`config.mk`:
```
export PLATFORM = ihp-sg13g2
export DESIGN_NAME = main_decoder_pipe
export DESIGN_NICKNAME = d
export VERILOG_FILES = /design/src/rtl/main_decoder_pipe.sv
export SDC_FILE = /design/constraint.sdc
export NUM_CORES = 1
export LEC_CHECK = 0
export ABC_AREA = 1
export BUFFER_PORTS_ARGS = -buffer_cell sg13g2_buf_2
export CAP_MARGIN = 20
export CORE_MARGIN = 35
export CORE_UTILIZATION = 42
export CTS_BUF_LIST = sg13g2_buf_2
export CTS_CLUSTER_DIAMETER = 50
export DETAILED_ROUTE_END_ITERATION = 12
export PLACE_DENSITY_LB_ADDON = 0.1
export RECOVER_POWER = 100
export SYNTH_ARGS = -nofsm -noshare
export SYNTH_HDL_FRONTEND = slang
export SYNTH_SLANG_ARGS = --single-unit
```
`constraint.sdc`:
```
create_clock -name i_clk -period 1.2 [get_ports i_clk]
set_input_delay 0.06 -clock i_clk [delete_from_list [all_inputs] [get_ports i_clk]]
set_output_delay 0.06 -clock i_clk [all_outputs]
set_load 0.05 [all_outputs]
```
`src/rtl/main_decoder_pipe.sv`:
```
// -----------------------------------------------------------------------------
// main_decoder_pipe
//
// RV32/RV64 main control decoder followed by a small output queue.
// Each accepted instruction is decoded combinationally from its opcode
// and pushed, together with the raw instruction word, into a FIFO of
// BUF_DEPTH entries. All outputs come from the queue head.
//
// A small FSM (RUN / DRAIN / HALT) stops intake after a trap entry
// (ECALL, EBREAK, or illegal when ILLEGAL_TRAP=1). It lets the queue
// drain up to and including that entry, then halts until i_flush.
//
// Parameters
//   XLEN         : 32 or 64. With 64, the W-opcodes (OP-IMM-32, OP-32) are legal.
//   BUF_DEPTH    : queue entries, 1, 2 or 4.
//   ILLEGAL_TRAP : 1 = an illegal instruction halts like ECALL, 0 = flag only.
//
// Configuration macro
//   ZICSR_EN     : when defined, SYSTEM with funct3 != 000 decodes as a CSR
//                  access (reg_we, result_src 101). When undefined it is illegal.
//
// Ports
//   i_clk, i_rstn           : clock and synchronous active-low reset
//   i_flush                 : redirect. Empties the queue and returns to RUN.
//   i_valid/o_ready/i_instr : upstream handshake and instruction word
//   o_valid/i_ready         : downstream handshake on the queue head
//   o_instr                 : instruction word of the head entry
//   o_imm_src, o_result_src, o_alu_op, o_forward_src, o_trap and 1-bit
//   control outputs         : decoded fields of the head entry
//   o_halted                : block is in HALT
// -----------------------------------------------------------------------------
module main_decoder_pipe #(
  parameter int XLEN         = 64,
  parameter int BUF_DEPTH    = 2,
  parameter int ILLEGAL_TRAP = 1
) (
  input  logic        i_clk,
  input  logic        i_rstn,
  input  logic        i_flush,
  input  logic        i_valid,
  output logic        o_ready,
  input  logic [31:0] i_instr,
  output logic        o_valid,
  input  logic        i_ready,
  output logic [31:0] o_instr,
  output logic [2:0]  o_imm_src,
  output logic [2:0]  o_result_src,
  output logic [2:0]  o_alu_op,
  output logic        o_mem_we,
  output logic        o_reg_we,
  output logic        o_alu_src,
  output logic        o_branch,
  output logic        o_jump,
  output logic        o_pc_target_src,
  output logic        o_mem_access,
  output logic        o_load_instr,
  output logic [1:0]  o_forward_src,
  output logic [1:0]  o_trap,
  output logic        o_halted
);

  localparam int PTR_W = (BUF_DEPTH > 1) ? $clog2(BUF_DEPTH) : 1;
  localparam int CNT_W = $clog2(BUF_DEPTH + 1);

  localparam logic [6:0] OPC_LOAD     = 7'b0000011;
  localparam logic [6:0] OPC_OP_IMM   = 7'b0010011;
  localparam logic [6:0] OPC_OP_IMM32 = 7'b0011011;
  localparam logic [6:0] OPC_AUIPC    = 7'b0010111;
  localparam logic [6:0] OPC_STORE    = 7'b0100011;
  localparam logic [6:0] OPC_OP       = 7'b0110011;
  localparam logic [6:0] OPC_LUI      = 7'b0110111;
  localparam logic [6:0] OPC_OP32     = 7'b0111011;
  localparam logic [6:0] OPC_BRANCH   = 7'b1100011;
  localparam logic [6:0] OPC_JALR     = 7'b1100111;
  localparam logic [6:0] OPC_JAL      = 7'b1101111;
  localparam logic [6:0] OPC_SYSTEM   = 7'b1110011;

  localparam logic [1:0] TRAP_NONE    = 2'b00;
  localparam logic [1:0] TRAP_ECALL   = 2'b01;
  localparam logic [1:0] TRAP_EBREAK  = 2'b10;
  localparam logic [1:0] TRAP_ILLEGAL = 2'b11;

  typedef enum logic [1:0] {
    ST_RUN   = 2'd0,
    ST_DRAIN = 2'd1,
    ST_HALT  = 2'd2
  } state_t;

  typedef struct packed {
    logic [31:0] instr;
    logic [2:0]  imm_src;
    logic [2:0]  result_src;
    logic [2:0]  alu_op;
    logic        mem_we;
    logic        reg_we;
    logic        alu_src;
    logic        branch;
    logic        jump;
    logic        pc_target_src;
    logic        mem_access;
    logic        load_instr;
    logic [1:0]  forward_src;
    logic [1:0]  trap;
  } entry_t;

  entry_t             dec;
  entry_t             head;
  entry_t             mem [BUF_DEPTH];
  logic [PTR_W-1:0]   wr_ptr;
  logic [PTR_W-1:0]   rd_ptr;
  logic [CNT_W-1:0]   count;
  state_t             state;
  logic               push;
  logic               pop;
  logic               dec_is_trap;

  // ---------------------------------------------------------------------------
  // Opcode decode
  // ---------------------------------------------------------------------------
  // NOTE: every field gets a default before the case so that no path leaves a
  // signal unassigned, which would otherwise infer a latch.
  always_comb begin
    dec       = '0;
    dec.instr = i_instr;
    case (i_instr[6:0])
      OPC_LOAD: begin
        dec.reg_we     = 1'b1;
        dec.alu_src    = 1'b1;
        dec.result_src = 3'b001;
        dec.mem_access = 1'b1;
        dec.load_instr = 1'b1;
      end
      OPC_OP_IMM: begin
        dec.reg_we  = 1'b1;
        dec.alu_src = 1'b1;
        dec.alu_op  = 3'b010;
      end
      OPC_OP_IMM32: begin
        if (XLEN == 64) begin
          dec.reg_we  = 1'b1;
          dec.alu_src = 1'b1;
          dec.alu_op  = 3'b011;
        end else begin
          dec.trap = TRAP_ILLEGAL;
        end
      end
      OPC_JALR: begin
        dec.imm_src       = 3'b000;
        dec.reg_we        = 1'b1;
        dec.alu_src       = 1'b1;
        dec.jump          = 1'b1;
        dec.result_src    = 3'b010;
        dec.pc_target_src = 1'b1;
      end
      OPC_JAL: begin
        dec.imm_src    = 3'b011;
        dec.reg_we     = 1'b1;
        dec.jump       = 1'b1;
        dec.result_src = 3'b010;
      end
      OPC_STORE: begin
        dec.imm_src    = 3'b001;
        dec.mem_we     = 1'b1;
        dec.alu_src    = 1'b1;
        dec.mem_access = 1'b1;
      end
      OPC_OP: begin
        dec.reg_we = 1'b1;
        dec.alu_op = 3'b010;
      end
      OPC_OP32: begin
        if (XLEN == 64) begin
          dec.reg_we = 1'b1;
          dec.alu_op = 3'b011;
        end else begin
          dec.trap = TRAP_ILLEGAL;
        end
      end
      OPC_BRANCH: begin
        dec.imm_src = 3'b010;
        dec.branch  = 1'b1;
        dec.alu_op  = 3'b001;
      end
      OPC_AUIPC: begin
        dec.imm_src     = 3'b100;
        dec.reg_we      = 1'b1;
        dec.result_src  = 3'b011;
        dec.forward_src = 2'b01;
      end
      OPC_LUI: begin
        dec.imm_src     = 3'b100;
        dec.reg_we      = 1'b1;
        dec.result_src  = 3'b100;
        dec.forward_src = 2'b10;
      end
      OPC_SYSTEM: begin
        if (i_instr == 32'h0000_0073) begin
          dec.trap = TRAP_ECALL;
        end else if (i_instr == 32'h0010_0073) begin
          dec.trap = TRAP_EBREAK;
        end
`ifdef ZICSR_EN
        else if (i_instr[14:12] != 3'b000) begin
          dec.reg_we     = 1'b1;
          dec.result_src = 3'b101;
        end
`endif
        else begin
          dec.trap = TRAP_ILLEGAL;
        end
      end
      // Any unlisted opcode, including words whose low bits are not 11.
      default: dec.trap = TRAP_ILLEGAL;
    endcase
  end

  // An entry that ends intake: ECALL/EBREAK always, illegal only if configured.
  always_comb begin
    dec_is_trap = (dec.trap == TRAP_ECALL) || (dec.trap == TRAP_EBREAK) ||
                  ((dec.trap == TRAP_ILLEGAL) && (ILLEGAL_TRAP != 0));
  end

  // ---------------------------------------------------------------------------
  // Handshakes
  // ---------------------------------------------------------------------------
  assign o_ready  = (state == ST_RUN) && (count < CNT_W'(BUF_DEPTH));
  assign o_valid  = (count != '0);
  assign o_halted = (state == ST_HALT);
  assign push     = i_valid && o_ready;
  assign pop      = o_valid && i_ready;

  function automatic logic [PTR_W-1:0] ptr_inc(input logic [PTR_W-1:0] p);
    return (p == PTR_W'(BUF_DEPTH - 1)) ? '0 : p + 1'b1;
  endfunction

  // ---------------------------------------------------------------------------
  // Queue storage
  // ---------------------------------------------------------------------------
  // NOTE: the entry array has no reset. An entry is only visible when count
  // covers it, and the outputs are zeroed otherwise, so clearing it buys nothing.
  always_ff @(posedge i_clk) begin
    if (push && i_rstn && !i_flush) begin
      mem[wr_ptr] <= dec;
    end
  end

  // ---------------------------------------------------------------------------
  // Pointers, occupancy and run/drain/halt FSM
  // ---------------------------------------------------------------------------
  // NOTE: all state here uses non-blocking assignments so every register
  // samples pre-edge values regardless of statement order.
  always_ff @(posedge i_clk) begin
    if (!i_rstn || i_flush) begin
      state  <= ST_RUN;
      count  <= '0;
      wr_ptr <= '0;
      rd_ptr <= '0;
    end else begin
      if (push) wr_ptr <= ptr_inc(wr_ptr);
      if (pop)  rd_ptr <= ptr_inc(rd_ptr);

      case ({push, pop})
        2'b10:   count <= count + 1'b1;
        2'b01:   count <= count - 1'b1;
        default: count <= count;
      endcase

      case (state)
        ST_RUN:   if (push && dec_is_trap) state <= ST_DRAIN;
        // The trap entry is always the last in the queue, so popping the
        // final entry in DRAIN retires it.
        ST_DRAIN: if (pop && (count == CNT_W'(1))) state <= ST_HALT;
        ST_HALT:  state <= ST_HALT;
        default:  state <= ST_RUN;
      endcase
    end
  end

  // ---------------------------------------------------------------------------
  // Head outputs, forced to zero when the queue is empty
  // ---------------------------------------------------------------------------
  assign head = o_valid ? mem[rd_ptr] : '0;

  assign o_instr         = head.instr;
  assign o_imm_src       = head.imm_src;
  assign o_result_src    = head.result_src;
  assign o_alu_op        = head.alu_op;
  assign o_mem_we        = head.mem_we;
  assign o_reg_we        = head.reg_we;
  assign o_alu_src       = head.alu_src;
  assign o_branch        = head.branch;
  assign o_jump          = head.jump;
  assign o_pc_target_src = head.pc_target_src;
  assign o_mem_access    = head.mem_access;
  assign o_load_instr    = head.load_instr;
  assign o_forward_src   = head.forward_src;
  assign o_trap          = head.trap;

endmodule

```
==> parameters.txt, run 1 <==
Parameter                              Value

Run status
  Outcome ... finished with violations
  Violations in the final reports ... max-fanout violations, negative setup slack

Final layout
  Share of final-layout standard cells stronger than drive strength 1 ... 35.94%
  Final Util ... 69.92%
  Number of nets at the end of the flow ... 984
  Area growth from synthesis to layout ... 60.09%
  Ant. Diodes ... 0
  Fin area ... 15,730 um^2
  Layout filler cell count ... 986
  Post-Layout Cell Count ... 960

Logic synthesis
  Post-synthesis simple-gate area fraction ... 14.09%
  Share of synthesized area spent on multiplexers ... 2.603%
  Fraction of synthesized cell area taken by the top area cell type ... 54.33%
  Most frequently used cell type in the post-synthesis netlist ... dfrbpq_1
  Synthesized-area fraction occupied by ao, oa, aoi and oai cells ... 17.70%
  Main combinational cell family by area after synthesis ... compound AO/OA/AOI/OAI gates
  Cell type with the largest total area after synthesis ... dfrbpq_1
  Post-synthesis sequential area ratio ... 54.33%
  Unique cell type count in the Yosys netlist ... 29
  Biggest area contributors in the synthesized netlist ... dfrbpq_1 (54%), o21ai_1 (8.4%), a21oi_1 (7.3%)
  Leading cell types by count after synthesis ... dfrbpq_1 (109), inv_1 (92), o21ai_1 (91)
  Xor and xnor fraction of the mapped netlist area ... 0.1477%
  Mapped Area ... 9829 um^2
  Mapped Cells ... 620
  Yosys warning count ... 1
  Mean instance size in the synthesized netlist ... 15.85 um^2
  Register bit count reported by yosys ... 109
  Top FF cell, synth ... dfrbpq_1

Routing
  Via count ... 4,936
  Count of TritonRoute iterations in the first routing pass ... 5
  Remaining routing DRC violations ... 0
  Average wire length per cell after detail routing ... 24.45 um
  Vias per cell ... 5.142
  Final routed wirelength across all metal layers ... 23,470 um
  Violation count after the first detailed-route iteration ... 203
  Post-DRT Antenna Nets ... 0

Worst setup path
  CP required ... 1440 ps
  Maximum net fanout on the critical path ... 7
  Destination of the worst register-to-register timing path ... mem[1][33]
  Endpoint kind of the worst setup timing path ... flop
  Setup Crit Path Kind ... reg -> reg
  Register-to-register path setup slack ... -130 ps
  Crit Reg-Reg Startpoint ... count[1]
  Startpoint kind of the worst setup timing path ... flop
  Length in cells of the worst reg-to-reg path ... 10
  Data arrival time of the worst path ... 1570 ps

Clocking
  Total number of H-tree levels ... 4
  Clock tree from TritonCTS ... built
  CTS Root Buffer Type ... buf_2
  Post-CTS clock slew at the launch and capture registers of the worst setup and hold paths ... 90 ps
  Clk sink count ... 109
  TritonCTS buffer count ... 17
  Clock Latency Late Sink ... 370 ps
  Maximum clock insertion buffer count ... 2

Run
  Max-capacitance violation count ... 0

Power
  Maximum resistive drop on vdd ... 0.006379 V
  Pwr/cell area ... 581.9 nW/um^2
  Leakage power summed over all cells ... 603.7 nW

Timing
  Crit path setup slack, layout ... -127.7 ps
  Worst slew margin relative to its limit ... 90.22%
  Final count of hold timing violations ... 0
  Setup Skew ... 14.67 ps
  Period minus WS final ... 1328 ps
  Post-route fraction of the period consumed by the critical path ... 110.6%
  Pins Over Slew Limit ... 0
  Unrepaired setup endpoints after global routing ... true
  Worst hold margin ... 241.7 ps
  Actual transition at the worst max-transition pin ... 245.2 ps
  Max-fanout violation count ... 1
  # setup viols final ... 114
  Achievable Freq ... 753.2 MHz

Die
  Area inside the core boundary ... 22,500 um^2
  N_taps ... 0
  Die Outline Area ... 49,720 um^2
  Floorplan die width ... 223.0 um
  # IOs ... 93
  Die Height ... 223.0 um
  Initial core utilization ... 43.68%
  Number of rows created at floorplan ... 39

Placed design
  Final weighted congestion in routability-driven placement ... 0.5154
  Count of placed standard cells including taps ... 853
  Post-placement worst setup slack ... 82.35 ps
  Detailed placement HPWL ... 16,940 um
  IO Port Bufs ... 91
  Post-place instance area ... 11,680 um^2

Global route
  Grt ovf ... 0
  Number of antenna violations at the first check in global routing ... 0
  Tot GR Track Use ... 5.849%
  Global-route wire length before repair ... 33,050 um
  Maximum number of pins on one net before global-route repair ... 17
  Via count of the first global-routing pass ... 5,002

Worst hold path
  Hold path cells ... 4
  Destination of the worst hold path ... mem[0][45]
  Hold Crit Start ... i_instr[25]
  Class of the tightest hold or removal check ... in -> reg
## worst max-delay path, cell delays in order, from the launching register on
cell,delay (ps)
dfrbpq_2,220
buf_1,90
buf_8,80
nor3_2,90
nand2_1,150
nor2_2,150
buf_8,140
buf_16,90
buf_2,80
nand2_1,60
o21ai_1,50
## state kept, by name (all words and copies together) (netlist names), named ones only
signal	count
count	2
mem	102
rd_ptr	1
state	2
wr_ptr	1
## cells in the final DEF (no fill, tap or decap), drive strengths merged, types with 6 or more instances in the layout
master and instances:
tiehi 109, o21ai 91, inv 98, a21oi 79, mux2 14, nor2 70, dlygate4sd3 36, buf 234
nand2 72, nor3 6, nand3 14, dfrbpq 109, a221oi 12
## cell families (layout without fill, tap and decap cells)
kind of cell | count (synthesis) | in the layout
other cells | 2 | 110
mux | 14 | 14
flops | 109 | 109
buf+inv | 136 | 368
xor+xnor | 1 | 1
simple gates | 174 | 174
compound gates | 184 | 184
## per-stage QoR
| stage | power (mW) | TNS, ps |
|---|---|---|
| 2_1_floorplan | 6.989 | -69.27 |
| 3_3_place_gp | 7.332 | 0 |
| 3_5_place_dp | 7.374 | 0 |
| 4_1_cts | 8.876 | -3524 |
| 5_1_grt | 9.543 | -21640 |
| 6_report | 9.156 | -6003 |
## report_power, final
part / internal [mW] / switching [mW] / total (mW)
Combinational: 0.881 / 0.922 / 1.80
Sequential: 5.85 / 0.225 / 6.08
Clock: 0.474 / 0.802 / 1.28
## worst max-delay path by stage
stage / from / end / slack, ps
after floorplan: flop / o_result_src[2] / -70
after global placement: state[1] / mem[1][41] / 120
after detailed placement: count[1] / mem[1][41] / 80
after CTS: flop / o_pc_target_src / -120
after global routing: flop / o_result_src[2] / -220
final: count[1] / mem[1][33] / -130
## final cells by class
class	count	area (um^2)	share of cell area, %
Tie cell	110	798.3	5.074
Sequential cell	109	5345	33.97
Multi-Input combinational cell	373	3888	24.71
Clock inverter	3	16.33	0.1038
Inverter	95	578.8	3.679
Timing Repair Buffer	241	4844	30.79
Clock buffer	29	263.1	1.672
## repair_timing
| action | CTS | global route |
|---|---|---|
| setup buffers | 14 | 28 |
| endpoints found under the hold margin | 72 | 0 |
| endpoints found under the setup margin | 53 | 134 |
| pin swaps | 21 | 26 |
| hold buffers | 36 | 0 |
| gates resized for setup | 153 | 231 |
## per-layer routing
layer   vias up  routed length (um)  GRT usage, %
Metal5        -                   0             0
Metal3       61                9921         9.548
Metal1     2663                   -             -
Metal2     2212               13190         14.28
Metal4        0                 354       0.04403
No activity file was read; power rests on OpenSTA's default activity.
==> run 2: changes to the inputs <==
--- a/config.mk
+++ b/config.mk
@@ -6,11 +6,10 @@
 export NUM_CORES = 1
 export LEC_CHECK = 0
 export ABC_AREA = 1
-export BUFFER_PORTS_ARGS = -buffer_cell sg13g2_buf_2
+export BUFFER_PORTS_ARGS = -buffer_cell sg13g2_buf_1
 export CAP_MARGIN = 20
 export CORE_MARGIN = 35
 export CORE_UTILIZATION = 42
-export CTS_BUF_LIST = sg13g2_buf_2
 export CTS_CLUSTER_DIAMETER = 50
 export DETAILED_ROUTE_END_ITERATION = 12
 export PLACE_DENSITY_LB_ADDON = 0.1
@@ -18,3 +17,4 @@
 export SYNTH_ARGS = -nofsm -noshare
 export SYNTH_HDL_FRONTEND = slang
 export SYNTH_SLANG_ARGS = --single-unit
+export TNS_END_PERCENT = 5
==> run 2 against run 1 <==
Clock power up 150%. Sequential cell count is the same. Clock skew shrank 12 ps. Largest cell class unchanged. Non-clock buffer count shrank 25. The flow finishes with violations (max-fanout violations).
==> parameters.txt, run 2 (synthesized netlist as in run 1, its figures left out) <==
Parameter                              Value

Clocking
  Clk sink count ... 109 (unchanged)
  Clock Latency Late Sink ... 300 ps (-70 ps)
  Post-CTS clock slew at the launch and capture registers of the worst setup and hold paths ... 30 ps (-60 ps)
  Maximum clock insertion buffer count ... 2 (unchanged)
  Clock tree from TritonCTS ... built
  TritonCTS buffer count ... 17 (unchanged)
  CTS Root Buffer Type ... buf_8
  Total number of H-tree levels ... 4 (unchanged)

Final layout
  Most used cells in the layout excluding fill and tap cells ... tiehi (109), dfrbpq_1 (106), inv_1 (91), o21ai_1 (91), buf_1 (83)
  Layout filler cell count ... 1,148 (+16%)
  Post-Layout Cell Count ... 935 (-2.6%)
  Share of final-layout standard cells stronger than drive strength 1 ... 19.79% (-16 points)
  Leading registers by flop count ... mem (102), count (2), state (2)
  Ant. Diodes ... 0 (unchanged)
  Final Util ... 63.60% (-6.3 points)
  Area growth from synthesis to layout ... 45.62%
  Area of the multi-input gates ... 3553 um^2 (-8.6%)
  Most common cell after layout, fill and taps aside ... tiehi
  Seq. cell area ... 5345 um^2 (unchanged)
  Register name with the most flops ... mem
  Max reg flops ... 102 (unchanged)
  Number of nets at the end of the flow ... 959 (-2.5%)

Timing
  Pins Over Slew Limit ... 0 (unchanged)
  Max-fanout violation count ... 1 (unchanged)
  Setup Skew ... 2.487 ps (-12.19 ps)
  Post-route fraction of the period consumed by the critical path ... 98.78% (-12 points)
  Final count of hold timing violations ... 0 (unchanged)
  Achievable Freq ... 843.7 MHz (+12%)
  Unrepaired setup endpoints after global routing ... true
  # setup viols final ... 0 (-100%)
  Actual transition at the worst max-transition pin ... 243.2 ps (-1.999 ps)
  Worst slew margin relative to its limit ... 90.30% (about the same)
  Period minus WS final ... 1185 ps (-142.4 ps)

Placed design
  Detailed placement HPWL ... 16,920 um (-0.12%)
  Final weighted congestion in routability-driven placement ... 0.5139 (-0.29%)
  Count of placed standard cells including taps ... 862 (+1.1%)
  IO Port Bufs ... 91 (unchanged)

Power
  Proportion of power drawn by flip-flops and latches ... 56.6% (-9.8 points)
  Total internal power ... 8.713 mW (+21%)
  Share of total power in the clock network ... 29.5% (+16 points)
  Switching power ... 2.117 mW (+8.6%)
  Switching power share of the total ... 19.55% (-1.8 points)
  Leakage power summed over all cells ... 638.3 nW (+5.7%)
  Fraction of power consumed by combinational cells ... 13.9% (-5.8 points)
  Maximum resistive drop on vdd ... 0.008938 V (+40%)
  Pwr/cell area ... 756.7 nW/um^2 (+30%)

Die
  Floorplan die width ... 223.0 um (unchanged)
  N_taps ... 0 (unchanged)
  Initial core utilization ... 43.68% (unchanged)
  Number of rows created at floorplan ... 39 (unchanged)
  # IOs ... 93 (unchanged)
  Die Outline Area ... 49,720 um^2 (unchanged)
  Die Height ... 223.0 um (unchanged)
  Area inside the core boundary ... 22,500 um^2 (unchanged)

Worst setup path
  Endpoint kind of the worst setup timing path ... primary output
  CP required ... 1140 ps (-300 ps)
  CP dominant cell by count ... buf_4
  Length in cells of the worst reg-to-reg path ... 8 (-2)
  Cell chain of the critical path ... buf_4, buf_4, o21ai_1, a21oi_2, buf_8
  Maximum net fanout on the critical path ... 8 (+1)
  Longest individual stage delay on the worst path ... 250 ps (+30 ps)
  Setup Crit Path Kind ... reg -> out
  Data arrival time of the worst path ... 1130 ps (-440 ps)
  Critical-path cell with the highest stage delay ... dfrbpq_2
  Startpoint kind of the worst setup timing path ... flop

Run status
  Violations in the final reports ... max-fanout violations
  Outcome ... finished with violations

Worst hold path
  Class of the tightest hold or removal check ... in -> reg
  Hold path cells ... 4 (unchanged)

Routing
  Count of TritonRoute iterations in the first routing pass ... 4 (-1)
  Post-DRT Antenna Nets ... 0 (unchanged)
  Final routed wirelength across all metal layers ... 21,870 um (-6.8%)
  Violation count after the first detailed-route iteration ... 142 (-30%)
  Via count ... 4,820 (-2.4%)
  Remaining routing DRC violations ... 0 (unchanged)
  Vias per cell ... 5.155 (+0.26%)
  Average wire length per cell after detail routing ... 23.39 um (-4.3%)

Global route
  Global-route wire length before repair ... 32,670 um (-1.2%)
  Via count of the first global-routing pass ... 4,938 (-1.3%)
  Maximum number of pins on one net before global-route repair ... 17 (unchanged)
  Number of antenna violations at the first check in global routing ... 0 (unchanged)
  Tot GR Track Use ... 5.814% (-0.035 points)
  Grt ovf ... 0 (unchanged)

Run
  Max-capacitance violation count ... 0 (unchanged)
## run 2: worst max-delay path, delay by kind of cell, from the launching register on
family / cells / cell delay, ps
flip-flops: 1 / 250
AO/OA/AOI/OAI: 2 / 190
buffers and inverters: 3 / 380
## run 2: worst paths after layout
path	startpoint	to	slack, ps
worst max register to register	count[1]	mem[1][17]	30
worst max-delay path	flop	o_result_src[0]	10
worst min register to register	rd_ptr	rd_ptr	290
worst min-delay path	i_flush	wr_ptr	20
## run 2: metrics by stage
stage | TNS, ps | total power, mW | setup slack, ps | hold WS, ps | cell area (um^2)
after CTS | -779.8 | 10.85 | -53.89 | 3.479 | 13870
after floorplan | -183.6 | 6.986 | -68.41 | 159.4 | 10720
after detailed placement | -1453 | 7.524 | -168.7 | 243.1 | 12340
after global placement | 0 | 7.476 | 59.24 | 239.3 | 12330
after global routing | -2028 | 11.25 | -89.13 | 13.50 | 14310
final | 0 | 10.83 | 14.69 | 17.73 | 14310
## run 2: cell type report
| class | count | area share, % |
|---|---|---|
| clock buffer | 29 | 5.844 |
| timing repair buffer | 216 | 22.49 |
| clock inverter | 3 | 0.1141 |
| multi-input combinational | 373 | 24.82 |
| sequential | 109 | 37.35 |
| inverter | 95 | 3.803 |
| tie | 110 | 5.578 |
## run 2: what timing repair did
item,4_1_cts,5_1_grt
hold endpoints to repair,59,0
resized for setup,36,74
hold buffers,31,0
pin swaps,2,17
setup buffers,2,8
endpoints found under the setup margin,72,114
## run 2: power groups by stage
| stage | clock, mW | combinational [mW] | sequential, mW |
|---|---|---|---|
| after floorplan | 0 | 0.883 | 6.10 |
| after global placement | 0 | 1.32 | 6.15 |
| after detailed placement | 0 | 1.35 | 6.17 |
| after CTS | 3.26 | 1.46 | 6.13 |
| after global routing | 3.40 | 1.67 | 6.19 |
| final | 3.19 | 1.50 | 6.13 |
## run 2: layer usage
| layer | GRT usage (%) | wire length, um |
|---|---|---|
| Metal2 | 14.49 | 12130 |
| Metal5 | 0 | 0 |
| Metal3 | 9.177 | 9343 |
| Metal4 | 0.1409 | 402 |
==> run 3: changes to the inputs <==
--- a/config.mk
+++ b/config.mk
@@ -8,6 +8,7 @@
 export ABC_AREA = 1
 export BUFFER_PORTS_ARGS = -buffer_cell sg13g2_buf_1
 export CAP_MARGIN = 20
+export CORE_ASPECT_RATIO = 0.6
 export CORE_MARGIN = 35
 export CORE_UTILIZATION = 42
 export CTS_CLUSTER_DIAMETER = 50
==> run 3 against run 2 <==
The flow still finishes with violations (max-fanout violations). Cell count is 1.6% lower. Clock skew up 4.5 ps. Die area up 1.4%. Core utilization fell by 0.98 points. Setup slack improved by 2.9 ps. Clock-buffer cell count unchanged. Via count is 2.4% lower. Sequential share of layout area is 0.81 points higher. Total power about the same. Critical path type is now reg -> reg. Critical endpoint is now mem[0][30]. Largest cell class unchanged.
==> parameters.txt, run 3 (synthesized netlist as in run 1, its figures left out) <==
Parameter                              Value

Placed design
  IO Port Bufs ... 91 (unchanged)
  Final weighted congestion in routability-driven placement ... 0.5185 (+0.90%)
  Post-placement worst setup slack ... 25.78 ps (+194.5 ps)
  Detailed placement HPWL ... 18,020 um (+6.5%)
  Count of placed standard cells including taps ... 854 (-0.93%)

Final layout
  Max reg flops ... 102 (unchanged)
  Number of nets at the end of the flow ... 944 (-1.6%)
  Post-Layout Cell Count ... 920 (-1.6%)
  Area growth from synthesis to layout ... 42.53%
  Most common cell after layout, fill and taps aside ... tiehi
  Most used cells in the layout excluding fill and tap cells ... tiehi (109), dfrbpq_1 (106), buf_1 (95)
  Share of final-layout standard cells stronger than drive strength 1 ... 17.17% (-2.6 points)
  Ant. Diodes ... 0 (unchanged)
  Leading registers by flop count ... mem (102), count (2), state (2)
  Register name with the most flops ... mem

Timing
  Actual transition at the worst max-transition pin ... 311.6 ps (+68.44 ps)
  Worst slew margin relative to its limit ... 87.57% (-2.7 points)
  Setup TNS ... 0 ps (unchanged)
  Period minus WS final ... 1182 ps (-2.923 ps)
  Crit path setup slack, layout ... 17.62 ps (+2.923 ps)
  # setup viols final ... 0 (unchanged)
  Max-fanout violation count ... 1 (unchanged)
  Unrepaired setup endpoints after global routing ... true
  Worst hold margin ... 35.75 ps (+18.02 ps)
  Final count of hold timing violations ... 0 (unchanged)
  Pins Over Slew Limit ... 0 (unchanged)
  Post-route fraction of the period consumed by the critical path ... 98.53% (-0.24 points)
  Setup Skew ... 7.022 ps (+4.535 ps)
  Achievable Freq ... 845.7 MHz (+0.25%)

Power
  Leakage power summed over all cells ... 639.9 nW (+0.25%)
  Overall power of the completed layout ... 10.84 mW (about the same)
  Pwr/cell area ... 773.7 nW/um^2 (+2.2%)
  Maximum resistive drop on vdd ... 0.01047 V (+17%)

Routing
  Metal4 wire length ... 150 um (-63%)
  Average wire length per cell after detail routing ... 24.28 um (+3.8%)
  Post-DRT Antenna Nets ... 0 (unchanged)
  Final routed wirelength across all metal layers ... 22,340 um (+2.1%)
  Count of TritonRoute iterations in the first routing pass ... 4 (unchanged)
  Remaining routing DRC violations ... 0 (unchanged)
  Detailed-routing wirelength on Metal2 ... 11,000 um (-9.3%)
  Vias per cell ... 5.115 (-0.77%)
  Via count ... 4,706 (-2.4%)
  Detailed-routed wire length on Metal3 ... 11,160 um (+19%)
  Violation count after the first detailed-route iteration ... 146 (+2.8%)

Worst setup path
  Destination of the worst register-to-register timing path ... mem[0][30]
  Setup Crit Path Kind ... reg -> reg
  Crit Reg-Reg Startpoint ... count[1]
  CP required ... 1380 ps (+240 ps)
  Endpoint kind of the worst setup timing path ... flop
  Data arrival time of the worst path ... 1360 ps (+230 ps)
  Maximum net fanout on the critical path ... 8 (unchanged)
  Register-to-register path setup slack ... 20 ps (about the same)
  Length in cells of the worst reg-to-reg path ... 6 (-2)
  Startpoint kind of the worst setup timing path ... flop

Clocking
  Clk sink count ... 109 (unchanged)
  Maximum clock insertion buffer count ... 2 (unchanged)
  Total number of H-tree levels ... 4 (unchanged)
  Post-CTS clock slew at the launch and capture registers of the worst setup and hold paths ... 30 ps (about the same)
  TritonCTS buffer count ... 17 (unchanged)
  Clock Latency Late Sink ... 300 ps (about the same)
  Clock tree from TritonCTS ... built
  CTS Root Buffer Type ... buf_8

Die
  Die Height ... 188.5 um (-15%)
  Die Outline Area ... 50,420 um^2 (+1.4%)
  N_taps ... 0 (unchanged)
  Floorplan die width ... 267.5 um (+20%)
  # IOs ... 93 (unchanged)
  Initial core utilization ... 43.93% (+0.26 points)
  Number of rows created at floorplan ... 30 (-23%)
  Area inside the core boundary ... 22,370 um^2 (-0.58%)

Run
  Max-capacitance violation count ... 0 (unchanged)

Worst hold path
  Hold path cells ... 4 (unchanged)
  Destination of the worst hold path ... wr_ptr
  Class of the tightest hold or removal check ... in -> reg
  Hold Crit Start ... i_flush

Global route
  Tot GR Track Use ... 5.839% (+0.025 points)
  Maximum number of pins on one net before global-route repair ... 17 (unchanged)
  Via count of the first global-routing pass ... 5,123 (+3.7%)
  Number of antenna violations at the first check in global routing ... 0 (unchanged)
  Grt ovf ... 0 (unchanged)
  Global-route wire length before repair ... 34,260 um (+4.9%)

Run status
  Violations in the final reports ... max-fanout violations
  Outcome ... finished with violations
run 3: cell count changes in the layout (fill, tap and decap cells not counted), sizes merged:
cell and change:
buf -15
run 3: worst max-delay path, cell delays in order (launching register included):
cell and delay, ps:
dfrbpq_2 210, nor3_2 130, nand2_2 120, nor2_2 160, buf_8 130, buf_2 130
mux2_1 190
run 3: routing by layer:
layer / track usage (%) / vias to the layer above / share of wire [%]
Metal1: - / 2576 / -
Metal2: 12.53 / 2081 / 49
Metal3: 10.95 / 44 / 50
Metal4: 0 / 5 / 0.67
Metal5: 0 / - / 0.11
run 3: final cells by class:
cell class	instances	area (um^2)
Clock buffer	29	836.4
Tie cell	110	798.3
Multi-Input combinational cell	373	3562
Fill cell	1155	8363
Sequential cell	109	5345
Timing Repair Buffer	201	2919
Inverter	95	531.6
Clock inverter	3	16.33
run 3: worst max path at each step:
stage	startpoint	to	slack [ps]	cells past startpoint
final	count[1]	mem[0][30]	20	6
after global routing	flop	o_forward_src[1]	-70	5
after CTS	count[1]	o_instr[0]	-8	7
after detailed placement	count[1]	mem[1][15]	30	7
after global placement	count[1]	mem[1][15]	80	7
after floorplan	flop	o_result_src[2]	-70	4
run 3: report_power, final:
group	total (mW)	internal [mW]	switching, mW
registers	6.14	5.92	0.217
clock network	3.20	2.12	1.08
logic	1.50	0.659	0.842
run 3: through the flow:
step                util [%]  instance area (um^2)
floorplan                  -                 10720
global placement       55.26                 12360
detailed placement     55.26                 12360
CTS                    62.31                 13940
global route           62.62                 14010
finish                 62.62                 14010
run 3: repair_timing:
| action | 4_1_cts | 5_1_grt |
|---|---|---|
| hold endpoints to repair | 56 | 0 |
| gates resized for setup | 44 | 10 |
| setup buffers | 1 | 2 |
| pin swaps | 0 | 4 |
| setup endpoints to repair | 36 | 93 |
| hold buffers | 31 | 0 |
